`src/rtl/pipeline_types.sv`:
```
// Shared types and defaults for the pulse-width timer (WS2812-style line decoding).
// The PWT_SAT_FLAG_EN build uses the capture struct to carry the saturation flag.
package pipeline_types;

  localparam int PWT_DEFAULT_WIDTH       = 10;
  localparam int PWT_WS2812_RESET_THRESH = 400;

  typedef struct packed {
    logic level;
    logic sat;
  } pwt_capture_t;

endpackage

```
`src/rtl/pwt_channel.sv`:
```
// One pulse-width measurement channel: edge detect, saturating counter, capture and reset-gap strobe.
// Optional feature macro: PWT_SAT_FLAG_EN adds o_sat, set when the captured width is full scale.
module pwt_channel
  import pipeline_types::*;
#(
  parameter int WIDTH        = PWT_DEFAULT_WIDTH,
  parameter int RESET_THRESH = PWT_WS2812_RESET_THRESH
) (
  input  logic             i_clk,
  input  logic             i_reset_n,
  input  logic             i_count_enable,
  input  logic             i_data,
  output logic             o_valid,
  output logic [WIDTH-1:0] o_width,
  output logic             o_level,
`ifdef PWT_SAT_FLAG_EN
  output logic             o_reset_det,
  output logic             o_sat
`else
  output logic             o_reset_det
`endif
);

  localparam logic [WIDTH-1:0] CNT_MAX = '1;
  localparam logic [WIDTH-1:0] THRESH  = WIDTH'(RESET_THRESH);

  logic             data_prev_q, data_prev_d;
  logic [WIDTH-1:0] count_q, count_d;
  logic [WIDTH-1:0] width_q, width_d;
  logic             valid_q, valid_d;
  logic             reset_det_q, reset_det_d;
  logic             edge_det;

`ifdef PWT_SAT_FLAG_EN
  pwt_capture_t     cap_q, cap_d;
`else
  logic             level_q, level_d;
`endif

  always_comb begin
    edge_det    = (i_data != data_prev_q);
    data_prev_d = i_data;
    count_d     = count_q;
    if (edge_det)
      count_d = '0;
    else if (i_count_enable && count_q != CNT_MAX)
      count_d = count_q + 1'b1;

    valid_d = edge_det;
    width_d = edge_det ? count_q : width_q;
    // Fires only on the transition into the threshold during a low period; an edge clears the
    // counter so it can never reach the threshold on that same cycle.
    reset_det_d = !data_prev_q && (count_d == THRESH) && (count_q != THRESH);

`ifdef PWT_SAT_FLAG_EN
    cap_d = cap_q;
    if (edge_det) begin
      cap_d.level = data_prev_q;
      cap_d.sat   = (count_q == CNT_MAX);
    end
`else
    level_d = edge_det ? data_prev_q : level_q;
`endif
  end

  always_ff @(posedge i_clk or negedge i_reset_n) begin
    if (!i_reset_n) begin
      data_prev_q <= 1'b0;
      count_q     <= '0;
      width_q     <= '0;
      valid_q     <= 1'b0;
      reset_det_q <= 1'b0;
`ifdef PWT_SAT_FLAG_EN
      cap_q       <= '0;
`else
      level_q     <= 1'b0;
`endif
    end else begin
      data_prev_q <= data_prev_d;
      count_q     <= count_d;
      width_q     <= width_d;
      valid_q     <= valid_d;
      reset_det_q <= reset_det_d;
`ifdef PWT_SAT_FLAG_EN
      cap_q       <= cap_d;
`else
      level_q     <= level_d;
`endif
    end
  end

  assign o_valid     = valid_q;
  assign o_width     = width_q;
  assign o_reset_det = reset_det_q;
`ifdef PWT_SAT_FLAG_EN
  assign o_level     = cap_q.level;
  assign o_sat       = cap_q.sat;
`else
  assign o_level     = level_q;
`endif

endmodule

```
`src/rtl/pulse_width_timer.sv`:
```
// Multi-channel pulse-width timer: NUM_CH independent pwt_channel instances sharing one count strobe.
// Optional feature macro: PWT_SAT_FLAG_EN adds the per-channel o_sat output.
module pulse_width_timer
  import pipeline_types::*;
#(
  parameter int NUM_CH       = 1,
  parameter int WIDTH        = PWT_DEFAULT_WIDTH,
  parameter int RESET_THRESH = PWT_WS2812_RESET_THRESH
) (
  input  logic                          i_clk,
  input  logic                          i_reset_n,
  input  logic                          i_count_enable,
  input  logic [NUM_CH-1:0]             i_data,
  output logic [NUM_CH-1:0]             o_valid,
  output logic [NUM_CH-1:0][WIDTH-1:0]  o_width,
  output logic [NUM_CH-1:0]             o_level,
`ifdef PWT_SAT_FLAG_EN
  output logic [NUM_CH-1:0]             o_reset_det,
  output logic [NUM_CH-1:0]             o_sat
`else
  output logic [NUM_CH-1:0]             o_reset_det
`endif
);

  for (genvar gi = 0; gi < NUM_CH; gi++) begin : g_ch
    pwt_channel #(
      .WIDTH        (WIDTH),
      .RESET_THRESH (RESET_THRESH)
    ) u_channel (
      .i_clk          (i_clk),
      .i_reset_n      (i_reset_n),
      .i_count_enable (i_count_enable),
      .i_data         (i_data[gi]),
      .o_valid        (o_valid[gi]),
      .o_width        (o_width[gi]),
      .o_level        (o_level[gi]),
`ifdef PWT_SAT_FLAG_EN
      .o_reset_det    (o_reset_det[gi]),
      .o_sat          (o_sat[gi])
`else
      .o_reset_det    (o_reset_det[gi])
`endif
    );
  end

endmodule

```
`config.mk`:
```
export PLATFORM = ihp-sg13g2
export DESIGN_NAME = pulse_width_timer
export DESIGN_NICKNAME = d
export VERILOG_FILES = /design/src/rtl/pipeline_types.sv /design/src/rtl/pwt_channel.sv /design/src/rtl/pulse_width_timer.sv
export SDC_FILE = /design/constraint.sdc
export NUM_CORES = 1
export LEC_CHECK = 0
export ABC_CLOCK_PERIOD_IN_PS = 1100
export BUFFER_PORTS_ARGS = -buffer_cell sg13g2_buf_2
export CAP_MARGIN = 20
export CORE_MARGIN = 20
export CORE_UTILIZATION = 50
export DETAILED_ROUTE_END_ITERATION = 10
export GPL_TIMING_DRIVEN = 0
export PLACE_DENSITY = 0.85
export SLEW_MARGIN = 20
export SYNTH_ARGS = -nofsm -noshare
export SYNTH_HDL_FRONTEND = slang
export SYNTH_SLANG_ARGS = --single-unit
```
`constraint.sdc`:
```
create_clock -name i_clk -period 1.1 [get_ports i_clk]
set_clock_uncertainty 0.15 [all_clocks]
set_input_delay 0.11 -clock i_clk [delete_from_list [all_inputs] [get_ports i_clk]]
set_output_delay 0.11 -clock i_clk [all_outputs]
set_load 0.1 [all_outputs]
```
`ihp-sg13g2_excerpts/config.mk`:
```
# Excerpt of ihp-sg13g2/config.mk
# The design's config.mk overrides what is set with ?=.
export DONT_USE_CELLS += \
sg13g2_lgcp_1 \
sg13g2_sighold \
sg13g2_slgcp_1 \
sg13g2_dfrbp_2
export MIN_ROUTING_LAYER    ?= Metal2
export MAX_ROUTING_LAYER    ?= Metal5
```
`ihp-sg13g2_excerpts/tech.lef`:
```
# Excerpt of ihp-sg13g2/lef/sg13g2_tech.lef
LAYER Metal1
  TYPE ROUTING ;
  DIRECTION HORIZONTAL ;
  PITCH 0.42 ;
  WIDTH 0.16 ;
END Metal1
LAYER Metal2
  TYPE ROUTING ;
  DIRECTION VERTICAL ;
  PITCH 0.48 ;
  WIDTH 0.20 ;
END Metal2
LAYER Metal3
  TYPE ROUTING ;
  DIRECTION HORIZONTAL ;
  PITCH 0.42 ;
  WIDTH 0.20 ;
END Metal3
LAYER Metal4
  TYPE ROUTING ;
  DIRECTION VERTICAL ;
  PITCH 0.48 ;
  WIDTH 0.20 ;
END Metal4
LAYER Metal5
  TYPE ROUTING ;
  DIRECTION HORIZONTAL ;
  PITCH 0.42 ;
  WIDTH 0.20 ;
END Metal5
# Excerpt of ihp-sg13g2/lef/sg13g2_stdcell.lef
SITE CoreSite
  CLASS CORE ;
  SIZE 0.48 BY 3.78 ;
END CoreSite
```
`ihp-sg13g2_excerpts/setRC.tcl`:
```
# Excerpt of ihp-sg13g2/setRC.tcl
# kohm/um and pF/um, for estimates until the routed wires are extracted.
set_layer_rc -layer Metal2 -resistance 2.53519E-03 -capacitance 1.69121E-04
set_layer_rc -layer Metal3 -resistance 1.54329E-03 -capacitance 1.82832E-04
set_layer_rc -layer Metal4 -resistance 6.31424E-04 -capacitance 1.66454E-04
set_layer_rc -layer Metal5 -resistance 6.84051E-04 -capacitance 8.57431E-05
set_wire_rc -signal -resistance 2.07259E-03 -capacitance 1.73072E-04
set_wire_rc -clock -resistance 2.48603E-03 -capacitance 1.44812E-04
```
`ihp-sg13g2_excerpts/cells.lib`:
```
/* An excerpt, not the whole library; the values are those that the flow read. Cells: for some kinds
   of gate, the type with the most total area after synthesis of run 1. It also covers part of the
   worst setup path after layout of run 1. Delay tables are given for some arcs of that path, cut to
   the rows and columns near its slews and loads. The other tables are samples, cut to their first
   index points. Everything else is left out. */
/* ihp-sg13g2/lib/sg13g2_stdcell_typ_1p20V_25C.lib */
library (sg13g2_stdcell_typ_1p20V_25C) {
  delay_model : table_lookup;
  capacitive_load_unit (1,pf);
  leakage_power_unit : "1pW";
  time_unit : "1ns";
  voltage_unit : "1V";
  input_threshold_pct_fall : 50;
  input_threshold_pct_rise : 50;
  nom_temperature : 25;
  nom_voltage : 1.2;
  output_threshold_pct_fall : 50;
  output_threshold_pct_rise : 50;
  slew_lower_threshold_pct_fall : 20;
  slew_lower_threshold_pct_rise : 20;
  slew_upper_threshold_pct_fall : 80;
  slew_upper_threshold_pct_rise : 80;
  operating_conditions (sg13g2_stdcell_typ_1p20V_25C) {
    process : 1;
    temperature : 25;
    voltage : 1.2;
  }
  lu_table_template (TIMING_DELAY_7x7ds1) {
    variable_1 : input_net_transition;
    variable_2 : total_output_net_capacitance;
  }
  power_lut_template (passive_POWER_7x1ds1) {
    variable_1 : input_transition_time;
  }
  cell (sg13g2_a21oi_1) {
    area : 9.072;
    cell_leakage_power : 114.477;
    pin (Y) {
      direction : "output";
      function : "!((A1*A2)+B1)";
    }
    pin (A1) {
      direction : "input";
      capacitance : 0.00301392;
    }
    pin (A2) {
      direction : "input";
      capacitance : 0.00304949;
    }
    pin (B1) {
      direction : "input";
      capacitance : 0.00287829;
    }
  }
  cell (sg13g2_and3_1) {
    area : 12.7008;
    pin (X) {
      direction : "output";
      function : "(A*B*C)";
      timing () {
        related_pin : "C";
        timing_sense : positive_unate;
        timing_type : combinational;
        cell_rise (TIMING_DELAY_7x7ds1) {
          index_1 ("0.0186, 0.0966, 0.174");
          index_2 ("0.001, 0.0234");
          values ( \
            "0.102966, 0.178324", \
            "0.132, 0.208011", \
            "0.152779, 0.230248" \
          );
        }
      }
    }
    pin (A) {
      direction : "input";
      capacitance : 0.00253572;
    }
    pin (B) {
      direction : "input";
      capacitance : 0.00251441;
    }
    pin (C) {
      direction : "input";
      capacitance : 0.00252248;
    }
  }
  cell (sg13g2_and4_1) {
    area : 14.5152;
    pin (X) {
      direction : "output";
      function : "(A*B*C*D)";
      timing () {
        related_pin : "C";
        timing_sense : positive_unate;
        timing_type : combinational;
        cell_rise (TIMING_DELAY_7x7ds1) {
          index_1 ("0.0186, 0.0966");
          index_2 ("0.001, 0.0234");
          values ( \
            "0.135677, 0.218892", \
            "0.163985, 0.247489" \
          );
        }
      }
    }
    pin (A) {
      direction : "input";
      capacitance : 0.00236977;
    }
    pin (B) {
      direction : "input";
      capacitance : 0.00249579;
    }
    pin (C) {
      direction : "input";
      capacitance : 0.00249119;
    }
    pin (D) {
      direction : "input";
      capacitance : 0.00249915;
    }
  }
  cell (sg13g2_buf_1) {
    area : 7.2576;
    pin (X) {
      direction : "output";
      function : "A";
      timing () {
        related_pin : "A";
        timing_sense : positive_unate;
        timing_type : combinational;
        cell_rise (TIMING_DELAY_7x7ds1) {
          index_1 ("0.0186, 0.0966");
          index_2 ("0.001, 0.0234");
          values ( \
            "0.0497009, 0.115315", \
            "0.0829743, 0.149228" \
          );
        }
      }
    }
    pin (A) {
      direction : "input";
      capacitance : 0.00226339;
    }
  }
  cell (sg13g2_dfrbpq_1) {
    area : 48.9888;
    cell_leakage_power : 510.516;
    pin (Q) {
      direction : "output";
      function : "IQ";
    }
    pin (CLK) {
      direction : "input";
      capacitance : 0.00276968;
      internal_power () {
        rise_power (passive_POWER_7x1ds1) {
          index_1 ("0.0186, 0.0966, 0.174");
          values ( \
            "0.0110468, 0.0106605, 0.0106869" \
          );
        }
      }
    }
    pin (D) {
      direction : "input";
      capacitance : 0.00141962;
    }
    pin (RESET_B) {
      direction : "input";
      capacitance : 0.00508666;
    }
    ff (IQ,IQN) {
      clear : "RESET_B'";
      clocked_on : "CLK";
      next_state : "D";
    }
  }
  cell (sg13g2_dfrbpq_2) {
    area : 50.8032;
    pin (Q) {
      direction : "output";
      function : "IQ";
      timing () {
        related_pin : "CLK";
        timing_sense : non_unate;
        timing_type : rising_edge;
        cell_rise (TIMING_DELAY_7x7ds1) {
          index_1 ("0.0186, 0.0966");
          index_2 ("0.001, 0.0468");
          values ( \
            "0.167479, 0.239245", \
            "0.205028, 0.276785" \
          );
        }
      }
    }
    pin (CLK) {
      direction : "input";
      capacitance : 0.00277906;
    }
    pin (D) {
      direction : "input";
      capacitance : 0.00142328;
    }
    pin (RESET_B) {
      direction : "input";
      capacitance : 0.00513072;
    }
    ff (IQ,IQN) {
      clear : "RESET_B'";
      clocked_on : "CLK";
      next_state : "D";
    }
  }
  cell (sg13g2_mux2_1) {
    area : 18.144;
    cell_leakage_power : 246.339;
    pin (X) {
      direction : "output";
      function : "(!S*A0)+(S*A1)";
    }
    pin (A0) {
      direction : "input";
      capacitance : 0.00278055;
    }
    pin (A1) {
      direction : "input";
      capacitance : 0.00288461;
    }
    pin (S) {
      direction : "input";
      capacitance : 0.00505031;
    }
  }
  cell (sg13g2_nand2_1) {
    area : 7.2576;
    pin (Y) {
      direction : "output";
      function : "!(A*B)";
      timing () {
        related_pin : "B";
        timing_sense : negative_unate;
        timing_type : combinational;
        cell_fall (TIMING_DELAY_7x7ds1) {
          index_1 ("0.0186, 0.0966");
          index_2 ("0.001, 0.0234");
          values ( \
            "0.0350609, 0.128175", \
            "0.0596944, 0.16506" \
          );
        }
      }
    }
    pin (A) {
      direction : "input";
      capacitance : 0.00288593;
    }
    pin (B) {
      direction : "input";
      capacitance : 0.00297812;
    }
  }
  cell (sg13g2_o21ai_1) {
    area : 9.072;
    cell_leakage_power : 126.64;
    pin (Y) {
      direction : "output";
      function : "!((A1+A2)*B1)";
      timing () {
        related_pin : "A1";
        timing_sense : negative_unate;
        timing_type : combinational;
        cell_rise (TIMING_DELAY_7x7ds1) {
          index_1 ("0.0186, 0.0966, 0.174, 0.3294");
          index_2 ("0.001, 0.0234");
          values ( \
            "0.0668415, 0.223627", \
            "0.0953483, 0.256032", \
            "0.113884, 0.283765", \
            "0.14018, 0.334521" \
          );
        }
      }
    }
    pin (A1) {
      direction : "input";
      capacitance : 0.00337155;
    }
    pin (A2) {
      direction : "input";
      capacitance : 0.0033406;
    }
    pin (B1) {
      direction : "input";
      capacitance : 0.00320963;
    }
  }
}
```
Cells and area after synthesis of run 1, for the excerpt's cell types.
Cells by type: dfrbpq_1 (count 24, total area 1175.7 µm²); o21ai_1 (count 13, total area 117.9 µm²); mux2_1 (count 5, total area 90.7 µm²); a21oi_1 (count 9, total area 81.6 µm²); nand2_1 (count 10, total area 72.6 µm²); and3_1 (count 3, total area 38.1 µm²); and4_1 (count 1, total area 14.5 µm²); other types (16) (count 42, total area 395.5 µm²); total (count 107, total area 1986.8 µm²).

Slew, load and delay along the final worst setup path of run 1. Extracted parasitics: loads include the wires, and delays are computed at the effective capacitance, not at the whole load.

Kind: reg2reg. Clock arrival at the launching flip-flop: 0.1982 ns.

Arc by arc: dfrbpq_2 (pins CLK to Q, transitions rise to rise, wire delay to the input 0.0000 ns, input transition 0.0648 ns, fanout 4, output load 0.0174 pF, cell delay 0.2154 ns); buf_1 (pins A to X, transitions rise to rise, wire delay to the input 0.0002 ns, input transition 0.0481 ns, fanout 2, output load 0.0068 pF, cell delay 0.0792 ns); buf_1 (pins A to X, transitions rise to rise, wire delay to the input 0.0000 ns, input transition 0.0373 ns, fanout 4, output load 0.0201 pF, cell delay 0.1136 ns); nand2_1 (pins B to Y, transitions rise to fall, wire delay to the input 0.0003 ns, input transition 0.0895 ns, fanout 2, output load 0.0166 pF, cell delay 0.1299 ns); o21ai_1 (pins A1 to Y, transitions fall to rise, wire delay to the input 0.0001 ns, input transition 0.1084 ns, fanout 1, output load 0.0057 pF, cell delay 0.1325 ns); and3_1 (pins C to X, transitions rise to rise, wire delay to the input 0.0001 ns, input transition 0.0963 ns, fanout 2, output load 0.0068 pF, cell delay 0.1514 ns); and4_1 (pins C to X, transitions rise to rise, wire delay to the input 0.0000 ns, input transition 0.0457 ns, fanout 1, output load 0.0043 pF, cell delay 0.1579 ns).

Arrival time: 1.1789 ns. Data required time: 1.0342 ns. Setup slack: -0.1447 ns.

==> results of run 1 <==
==> tightest hold or removal path, cell delays in order <==
cell	delay (ns)
sg13g2_buf_2	0.07
sg13g2_nor3_1	0.05
sg13g2_o21ai_1	0.04
sg13g2_nor3_1	0.04
sg13g2_and4_1	0.08
==> flip-flops by register name, summed over array words and instances (netlist names) <==
| signal | count |
|---|---|
| g_ch.u_channel.count_q | 10 |
| g_ch.u_channel.o_width | 10 |
| g_ch.u_channel.data_prev_q | 1 |
| g_ch.u_channel.o_level | 1 |
| g_ch.u_channel.o_reset_det | 1 |
| g_ch.u_channel.o_valid | 1 |
==> routing by layer <==
metal	global-route usage, %	part of all wire [%]
Metal4	0.318	8.1
Metal5	0	0.70
Metal3	7.49	40
Metal2	13.5	51
==> cell type report <==
class                   count  area [um^2]
inverters                   7         43.5
fillers                   143          924
plain buffers               2         18.1
flip-flops and latches     24         1190
clock buffers               8         67.1
multi-input cells          73          780
repair buffers             61          513
==> Yosys cell counts, types with 2 or more instances <==
cell,count
sg13g2_dfrbpq_1,24
sg13g2_nand2_1,10
sg13g2_and3_1,3
sg13g2_inv_1,7
sg13g2_nor3_1,8
sg13g2_nor2_1,8
sg13g2_a21oi_1,9
sg13g2_buf_2,2
sg13g2_and2_1,2
sg13g2_o21ai_1,13
sg13g2_mux2_1,5
sg13g2_nand3_1,5
==> cell families after synthesis <==
logic type	count (synthesis)
compound gates	23
xor+xnor	2
buf+inv	10
flops	24
mux	6
simple gates	42
==> worst max path at each step <==
stage / startpoint / endpoint / slack (ns) / cells past startpoint
final: g_ch[0].u_channel.count_q[2] / g_ch[0].u_channel.o_reset_det / -0.14 / 6
after global routing: g_ch[0].u_channel.count_q[2] / g_ch[0].u_channel.count_q[5] / -0.19 / 8
after CTS: g_ch[0].u_channel.count_q[0] / g_ch[0].u_channel.count_q[8] / -0.08 / 6
after detailed placement: g_ch[0].u_channel.count_q[0] / g_ch[0].u_channel.count_q[8] / -0.35 / 7
after global placement: g_ch[0].u_channel.count_q[0] / g_ch[0].u_channel.count_q[8] / -0.16 / 6
after floorplan: g_ch[0].u_channel.count_q[0] / g_ch[0].u_channel.count_q[8] / -0.08 / 6
==> power groups by stage <==
stage | Sequential, mW | Combinational (mW) | Clock, mW
final | 1.22 | 0.212 | 0.307
after global routing | 1.22 | 0.223 | 0.335
after CTS | 1.22 | 0.199 | 0.307
after detailed placement | 1.24 | 0.187 | 0
after global placement | 1.24 | 0.175 | 0
after floorplan | 1.31 | 0.0588 | 0
==> per-stage QoR <==
step | instances | worst slack [ns]
2_1_floorplan | 107 | -0.0847
3_3_place_gp | 123 | -0.165
6_report | 175 | -0.145
5_1_grt | 175 | -0.190
4_1_cts | 150 | -0.0802
3_5_place_dp | 130 | -0.348
==> what timing repair did <==
item                                    in CTS  in global routing
hold buffers                                 2                  0
pin swaps                                   10                 14
resized for setup                           13                 15
endpoints found under the hold margin        4                  0
setup buffers                               11                 26
endpoints found under the setup margin      20                 16
gates cloned                                 0                  0
==> results.json, run 1 <==
{
  "outcome": "finished, violations left",
  "failed_checks": "negative setup slack",
  "critical_path.most_common_cell": "sg13g2_buf_1",
  "tapCellCount": 0,
  "peakVddDrop_uv": 4720,
  "period_needed_ns": 1.24,
  "detail_route.wirelength.metal2_um": 2280,
  "grt_first_pass_wirelength_um": 5980,
  "antennaDiodeCount": 0,
  "ratio_of_total_power_to_cell_area_nw_per_um2": 666,
  "hold_path.class": "in2reg",
  "tritoncts": "built",
  "path_delay_family": "simple AND/OR/NAND/NOR gates",
  "grt.overflow.total": 0,
  "rows": 15,
  "source_of_the_worst_hold_timing_path": "i_data",
  "cellInternalPower_mw": 1.39,
  "layout-drive-gt1-share_pct": 29.1,
  "part_of_the_total_power_dissipated_in_sequential_elements_pct": 70.2,
  "cp_slowest_cell": "sg13g2_dfrbpq_2",
  "finalHoldWorstSlack_ns": 0.0689,
  "final_max_slew_viol_count": 0,
  "worst_setup_hold_path_clk_slew_ns": 0.06,
  "worst_slew_pin_slew_ns": 0.241,
  "post-synth-top-area-fraction_pct": 59.2,
  "fin_nets": 178,
  "clk_latency_ns": 0.21,
  "compound_cell_area_share_of_the_yosys_netlist_pct": 10.7,
  "avgRoutedWirePerCell_um": 25.3,
  "maximum_clock_insertion_buffer_count": 2,
  "grtUsageTotal_pct": 5.13,
  "final_design_area_no_fill_um2": 2610,
  "worstHoldPathCells": 5,
  "pwr-share-comb_pct": 12.2,
  "maxCapViolations": 0,
  "power_switching_share_pct": 20.0,
  "fin_total_pwr_mw": 1.74,
  "grt_antenna_before_repair": 0,
  "via_count": 1109,
  "power_leakage_nw": 76.6,
  "ant_nets": 0,
  "synth.largest_area_cell": "sg13g2_dfrbpq_1",
  "postLayoutCoreUtil_pct": 73.9,
  "critical_path_peak_fanout": 4,
  "detail_route.iter0.violations": 144,
  "chipWidth_um": 103,
  "ys.flop_type": "sg13g2_dfrbpq_1",
  "routed_via_density": 6.34,
  "floorplan.initialDensity_pct": 56.2,
  "timing.final.hold_violations": 0,
  "root_buffer": "sg13g2_buf_2",
  "mostFrequentLayoutCells": "sg13g2_buf_1, sg13g2_buf_2, sg13g2_dfrbpq_1",
  "max_clock_freq_mhz": 803,
  "pin_count_of_the_biggest_net_entering_global_routing": 9,
  "worstHoldEndpoint": "g_ch[0].u_channel.o_reset_det",
  "routed-wl-metal3_um": 1760,
  "arrival_ns": 1.18,
  "setup.worst_path.start_class": "flop",
  "path_cells": "buf_1 > buf_1 > nand2_1 > o21ai_1 > and3_1 > and4_1",
  "synth_seq_area_share_pct": 59.2,
  "numClockSinks": 24,
  "placed_instance_area_um2": 2180,
  "pwr-share-clk_pct": 17.7,
  "design.core.area_um2": 3540,
  "endpoint_kind": "flop",
  "rsz0062_at_grt": "yes",
  "drt_drc_violations_left": 0,
  "synth_xor_xnor_area_share_pct": 1.46,
  "r2r-start": "g_ch[0].u_channel.count_q[2]",
  "hpwlAfterDp_um": 2390,
  "grt_pass1_vias": 961,
  "synth_mux_area_share_pct": 5.57,
  "cp.required_ns": 1.03,
  "ys.warnings.count": 1,
  "detailed_router_iteration_count_before_antenna_repair": 4,
  "timing.critical_path.slowest_cell_delay_ns": 0.22,
  "fp.dieArea_um2": 10600,
  "crit_share_post_route_pct": 113,
  "max_fanout_violation_count": 0,
  "metal4WireLength_um": 358,
  "timing.rr.end": "g_ch[0].u_channel.o_reset_det",
  "final_critical_path_setup_slack_ns": -0.145,
  "floorplan.io_pins": 17,
  "ys_types": 23,
  "cts_max_level": 2,
  "syn_inst": 107,
  "synth-seq-cells": 24,
  "setup_tns_after_final_layout_ns": -0.695,
  "slew_headroom_pct": 90.4,
  "setup-violations-final": 8,
  "switching_power_uw": 348,
  "critPathBufInv": 2,
  "synth_comb_area_leader": "simple AND/OR/NAND/NOR gates",
  "die_h_um": 103,
  "synthesis.nets": 111,
  "cell_area_after_technology_mapping_um2": 1990,
  "worstRegToRegCells": 6,
  "placement.io_buffers": 16,
  "timing.setup.critical_path_class": "reg2reg",
  "syn_area_per_cell_um2": 18.6,
  "netlist_top_cells_area": "sg13g2_dfrbpq_1, sg13g2_o21ai_1, sg13g2_mux2_1",
  "final_wirelength_um": 4440,
  "area_delta_synth_final_pct": 31.6,
  "tritoncts.num_buffers": 5,
  "synth-simple-area-share_pct": 19.1,
  "final_common_cell": "sg13g2_buf_1",
  "regToRegSetupSlack_ns": -0.14,
  "gpl.final_weighted_congestion": 0.472
}
Power figures use the tool's default switching activity.
==> run 2: changes to the inputs <==
Settings changed: RECOVER_POWER set to 25.
==> results.json, run 2 (synthesized netlist as in run 1, its figures left out) <==
{
  "timing.final.hold_violations": 0,
  "antennaDiodeCount": 0,
  "via_count": 1128,
  "pin_count_of_the_biggest_net_entering_global_routing": 9,
  "timing.critical_path.slowest_cell_delay_ns": 0.22,
  "failed_checks": "negative setup slack",
  "path_cells": "buf_1 > buf_1 > nand2_1 > o21ai_1 > and3_1 > and4_1",
  "tapCellCount": 0,
  "detailed_router_iteration_count_before_antenna_repair": 4,
  "grt_first_pass_wirelength_um": 5980,
  "maxCapViolations": 0,
  "cp_slowest_cell": "sg13g2_dfrbpq_2",
  "root_buffer": "sg13g2_buf_2",
  "period_needed_ns": 1.24,
  "arrival_ns": 1.17,
  "hold_path.class": "in2async",
  "die_h_um": 103,
  "worst_setup_hold_path_clk_slew_ns": 0.08,
  "endpoint_kind": "flop",
  "tritoncts": "built",
  "grt_antenna_before_repair": 0,
  "grt.overflow.total": 0,
  "final_common_cell": "sg13g2_buf_1",
  "num-fill-cells": 144,
  "timing.setup.critical_path_class": "reg2reg",
  "avgRoutedWirePerCell_um": 25.2,
  "final_critical_path_setup_slack_ns": -0.141,
  "grt_pass1_vias": 961,
  "design.core.area_um2": 3540,
  "drt_drc_violations_left": 0,
  "max_clock_freq_mhz": 806,
  "tritoncts.num_buffers": 5,
  "detail_route.iter0.violations": 144,
  "postLayoutCoreUtil_pct": 73.8,
  "critPathBufInv": 2,
  "mostFrequentLayoutCells": "sg13g2_buf_1, sg13g2_buf_2, sg13g2_dfrbpq_1",
  "rsz0062_at_grt": "yes",
  "critical_path_peak_fanout": 4,
  "max_fanout_violation_count": 0,
  "floorplan.initialDensity_pct": 56.2,
  "final_wirelength_um": 4400,
  "path_delay_family": "simple AND/OR/NAND/NOR gates",
  "area_delta_synth_final_pct": 31.5,
  "numClockSinks": 24,
  "grtUsageTotal_pct": 5.13,
  "r2r-start": "g_ch[0].u_channel.count_q[2]",
  "final_max_slew_viol_count": 0,
  "setup.worst_path.start_class": "flop",
  "outcome": "finished, violations left",
  "slew_headroom_pct": 90.1,
  "maximum_clock_insertion_buffer_count": 2,
  "crit_share_post_route_pct": 113,
  "setup-violations-final": 8,
  "ant_nets": 0,
  "routed_via_density": 6.45,
  "critical_path.most_common_cell": "sg13g2_buf_1",
  "fin_nets": 178,
  "rows": 15,
  "setup.worst_path.start": "g_ch[0].u_channel.count_q[2]",
  "floorplan.io_pins": 17,
  "gpl.final_weighted_congestion": 0.472,
  "setup_tns_after_final_layout_ns": -0.673,
  "fp.dieArea_um2": 10600,
  "worst_slew_pin_slew_ns": 0.248,
  "placement.io_buffers": 16,
  "hpwlAfterDp_um": 2390,
  "power_leakage_nw": 76.5,
  "layout-drive-gt1-share_pct": 28.6,
  "cts_max_level": 2,
  "chipWidth_um": 103,
  "peakVddDrop_uv": 4630,
  "cp.required_ns": 1.03,
  "clk_latency_ns": 0.20,
  "ratio_of_total_power_to_cell_area_nw_per_um2": 664
}
==> run 2: timing repair <==
item	CTS	global route
hold buffers	2	0
endpoints found under the hold margin	4	0
pin swaps	10	14
gates resized for setup	13	15
endpoints found under the setup margin	20	16
setup buffers	11	26
cloned	0	0
==> run 2: worst paths after layout <==
check / to / slack, ns / cells past startpoint
max: g_ch[0].u_channel.o_reset_det / -0.14 / 6
min: g_ch[0].u_channel.o_level / 0.08 / 2
max reg2reg: g_ch[0].u_channel.o_reset_det / -0.14 / 6
min reg2reg: g_ch[0].u_channel.o_width[7] / 0.15 / 2
max in group asynchronous: g_ch[0].u_channel.count_q[8] / 0.40 / 3
min in group i_clk: g_ch[0].u_channel.o_reset_det / 0.10 / 5
==> run 2: power by group <==
group | switching, mW | internal, mW
clock network | 0.182 | 0.121
logic | 0.148 | 0.0632
registers | 0.0139 | 1.21
==> run 2: per-stage QoR <==
step | hold slack (ns) | area, um^2 | setup slack, ns | power, mW | std cells
floorplan | -0.00777 | 1990 | -0.0847 | 1.37 | 107
global placement | 0.0764 | 2130 | -0.165 | 1.42 | 123
detailed placement | 0.0816 | 2180 | -0.348 | 1.43 | 130
CTS | 0.0546 | 2390 | -0.0802 | 1.73 | 150
global route | 0.0880 | 2610 | -0.190 | 1.78 | 175
finish | 0.0796 | 2610 | -0.141 | 1.74 | 175
==> run 2: area by class of cell <==
cell class	instances	area [um^2]	area share [%]
Sequential cell	24	1190	45.6
Timing Repair Buffer	61	512	19.6
Clock buffer	8	67.1	2.57
Multi-Input combinational cell	73	780	29.9
Buffer	2	18.1	0.694
Inverter	7	43.5	1.67
==> run 2: per-layer routing <==
metal | vias to the layer above | track usage, % | wire [um]
Metal5 | - | 0 | 54
Metal4 | 9 | 0.318 | 431
Metal3 | 79 | 7.49 | 1720
Metal2 | 513 | 13.5 | 2190
Metal1 | 527 | - | -
==> run 3: changes to the inputs <==
Settings changed: PLACE_DENSITY 0.85 to not set, PLACE_DENSITY_LB_ADDON set to 0.15, TNS_END_PERCENT set to 30.
==> results.json, run 3 (synthesized netlist as in run 1, its figures left out) <==
{
  "routed_via_density": 6.18,
  "fin_nets": 160,
  "critPathBufInv": 2,
  "multiInputGateArea_um2": 769,
  "root_buffer": "sg13g2_buf_2",
  "chipWidth_um": 103,
  "cts_max_level": 2,
  "endpoint_kind": "flop",
  "grt_antenna_before_repair": 0,
  "cp_slowest_cell": "sg13g2_dfrbpq_2",
  "power_leakage_nw": 79.2,
  "grt_first_pass_wirelength_um": 5950,
  "floorplan.io_pins": 17,
  "setup_tns_after_final_layout_ns": -0.130,
  "final_max_slew_viol_count": 0,
  "tritoncts": "built",
  "timing.critical_path.slowest_cell_delay_ns": 0.23,
  "grt.overflow.total": 0,
  "drt_drc_violations_left": 0,
  "max_fanout_violation_count": 0,
  "clk_latency_ns": 0.20,
  "floorplan.initialDensity_pct": 56.2,
  "numClockSinks": 24,
  "fin_total_pwr_mw": 1.72,
  "rsz0062_at_grt": "yes",
  "setup.worst_path.start_class": "flop",
  "timing.setup.critical_path_class": "reg2reg",
  "design.core.area_um2": 3540,
  "path_delay_family": "simple AND/OR/NAND/NOR gates",
  "peakVddDrop_uv": 4430,
  "period_needed_ns": 1.15,
  "grt_pass1_vias": 963,
  "detail_route.iter0.violations": 129,
  "ratio_of_total_power_to_cell_area_nw_per_um2": 690,
  "fp.dieArea_um2": 10600,
  "avgRoutedWirePerCell_um": 23.7,
  "arrival_ns": 1.08,
  "rows": 15,
  "worst_slew_pin_slew_ns": 0.231,
  "slew_headroom_pct": 90.8,
  "layout-drive-gt1-share_pct": 29.9,
  "final_common_cell": "sg13g2_buf_2",
  "final_design_area_no_fill_um2": 2490,
  "cp.required_ns": 1.03,
  "r2r-start": "g_ch[0].u_channel.count_q[9]",
  "area_delta_synth_final_pct": 25.4,
  "placement.io_buffers": 16,
  "hpwlAfterDp_um": 2450,
  "finalHoldWorstSlack_ns": 0.0683,
  "detailed_router_iteration_count_before_antenna_repair": 4,
  "final_wirelength_um": 3730,
  "layoutNonFillerInstCount": 157,
  "critical_path.most_common_cell": "sg13g2_buf_2",
  "final_critical_path_setup_slack_ns": -0.0504,
  "hold_path.class": "in2async",
  "worst_setup_hold_path_clk_slew_ns": 0.07,
  "gpl.final_weighted_congestion": 0.479,
  "antennaDiodeCount": 0,
  "setup.worst_path.start": "g_ch[0].u_channel.count_q[9]",
  "tapCellCount": 0,
  "tritoncts.num_buffers": 5,
  "num-fill-cells": 168,
  "maximum_clock_insertion_buffer_count": 2,
  "max_clock_freq_mhz": 869,
  "timing.final.hold_violations": 0,
  "ant_nets": 0,
  "failed_checks": "negative setup slack",
  "dp_cells": 130,
  "crit_share_post_route_pct": 105,
  "pin_count_of_the_biggest_net_entering_global_routing": 9,
  "placed_instance_area_um2": 2180,
  "path_cells": "nand4_1 > buf_2 > buf_2 > o21ai_1 > and3_1 > and4_1",
  "maxCapViolations": 0,
  "via_count": 970,
  "outcome": "finished, violations left",
  "critical_path_peak_fanout": 5,
  "grtUsageTotal_pct": 5.04,
  "setup-violations-final": 4,
  "register_area_um2": 1190,
  "die_h_um": 103,
  "mostFrequentLayoutCells": "sg13g2_buf_2, sg13g2_buf_1, sg13g2_dfrbpq_1"
}
-- run 3: changes by cell type in the layout (fill, tap and decap cells not counted), sizes merged --
cell | previous run | this run
buf | 69 | 51
-- run 3: worst reg2reg max path: stages, from the launching register on --
cell	delay, ns
sg13g2_dfrbpq_2	0.23
sg13g2_nand4_1	0.12
sg13g2_buf_2	0.12
sg13g2_buf_2	0.08
sg13g2_o21ai_1	0.08
sg13g2_and3_1	0.13
sg13g2_and4_1	0.13
-- run 3: final timing paths --
| check | to | slack [ns] | cells after the start |
|---|---|---|---|
| worst min register to register | g_ch[0].u_channel.o_width[3] | 0.14 | 2 |
| worst max-delay path | g_ch[0].u_channel.o_reset_det | -0.05 | 6 |
| min in group i_clk | g_ch[0].u_channel.o_reset_det | 0.11 | 4 |
| max in group asynchronous | g_ch[0].u_channel.count_q[1] | 0.43 | 3 |
| worst max register to register | g_ch[0].u_channel.o_reset_det | -0.05 | 6 |
| worst min-delay path | g_ch[0].u_channel.o_width[0] | 0.07 | 2 |
-- run 3: timing repair --
| item | in CTS | in global routing |
|---|---|---|
| setup buffers | 13 | 6 |
| hold buffers | 2 | 0 |
| gates resized for setup | 20 | 7 |
| pin swaps | 10 | 7 |
| endpoints found under the hold margin | 4 | 0 |
| setup endpoints to repair | 20 | 19 |
-- run 3: where the power goes --
group,internal (mW),switching (mW)
Combinational,0.0657,0.139
Clock,0.121,0.174
Sequential,1.21,0.0108
-- run 3: area by class of cell --
type                    instances  area share (%)
plain buffers                   2           0.728
flip-flops and latches         24            47.9
inverters                       7            1.60
clock buffers                   8            2.69
repair buffers                 43            16.2
multi-input cells              73            30.9
-- run 3: per-stage QoR --
stage	worst slack [ns]	util, %
final	-0.0504	70.4
after global routing	-0.122	70.4
after CTS	-0.0809	68.7
after detailed placement	-0.362	61.7
after global placement	-0.177	60.3
after floorplan	-0.0854	-
-- run 3: layer usage --
layer   GRT usage, %  routed length, um  up-vias
Metal1             -                  -      487
Metal2          13.1               1940      443
Metal3          7.59               1580       40
Metal4         0.182                211        0
Metal5             0                  0        -
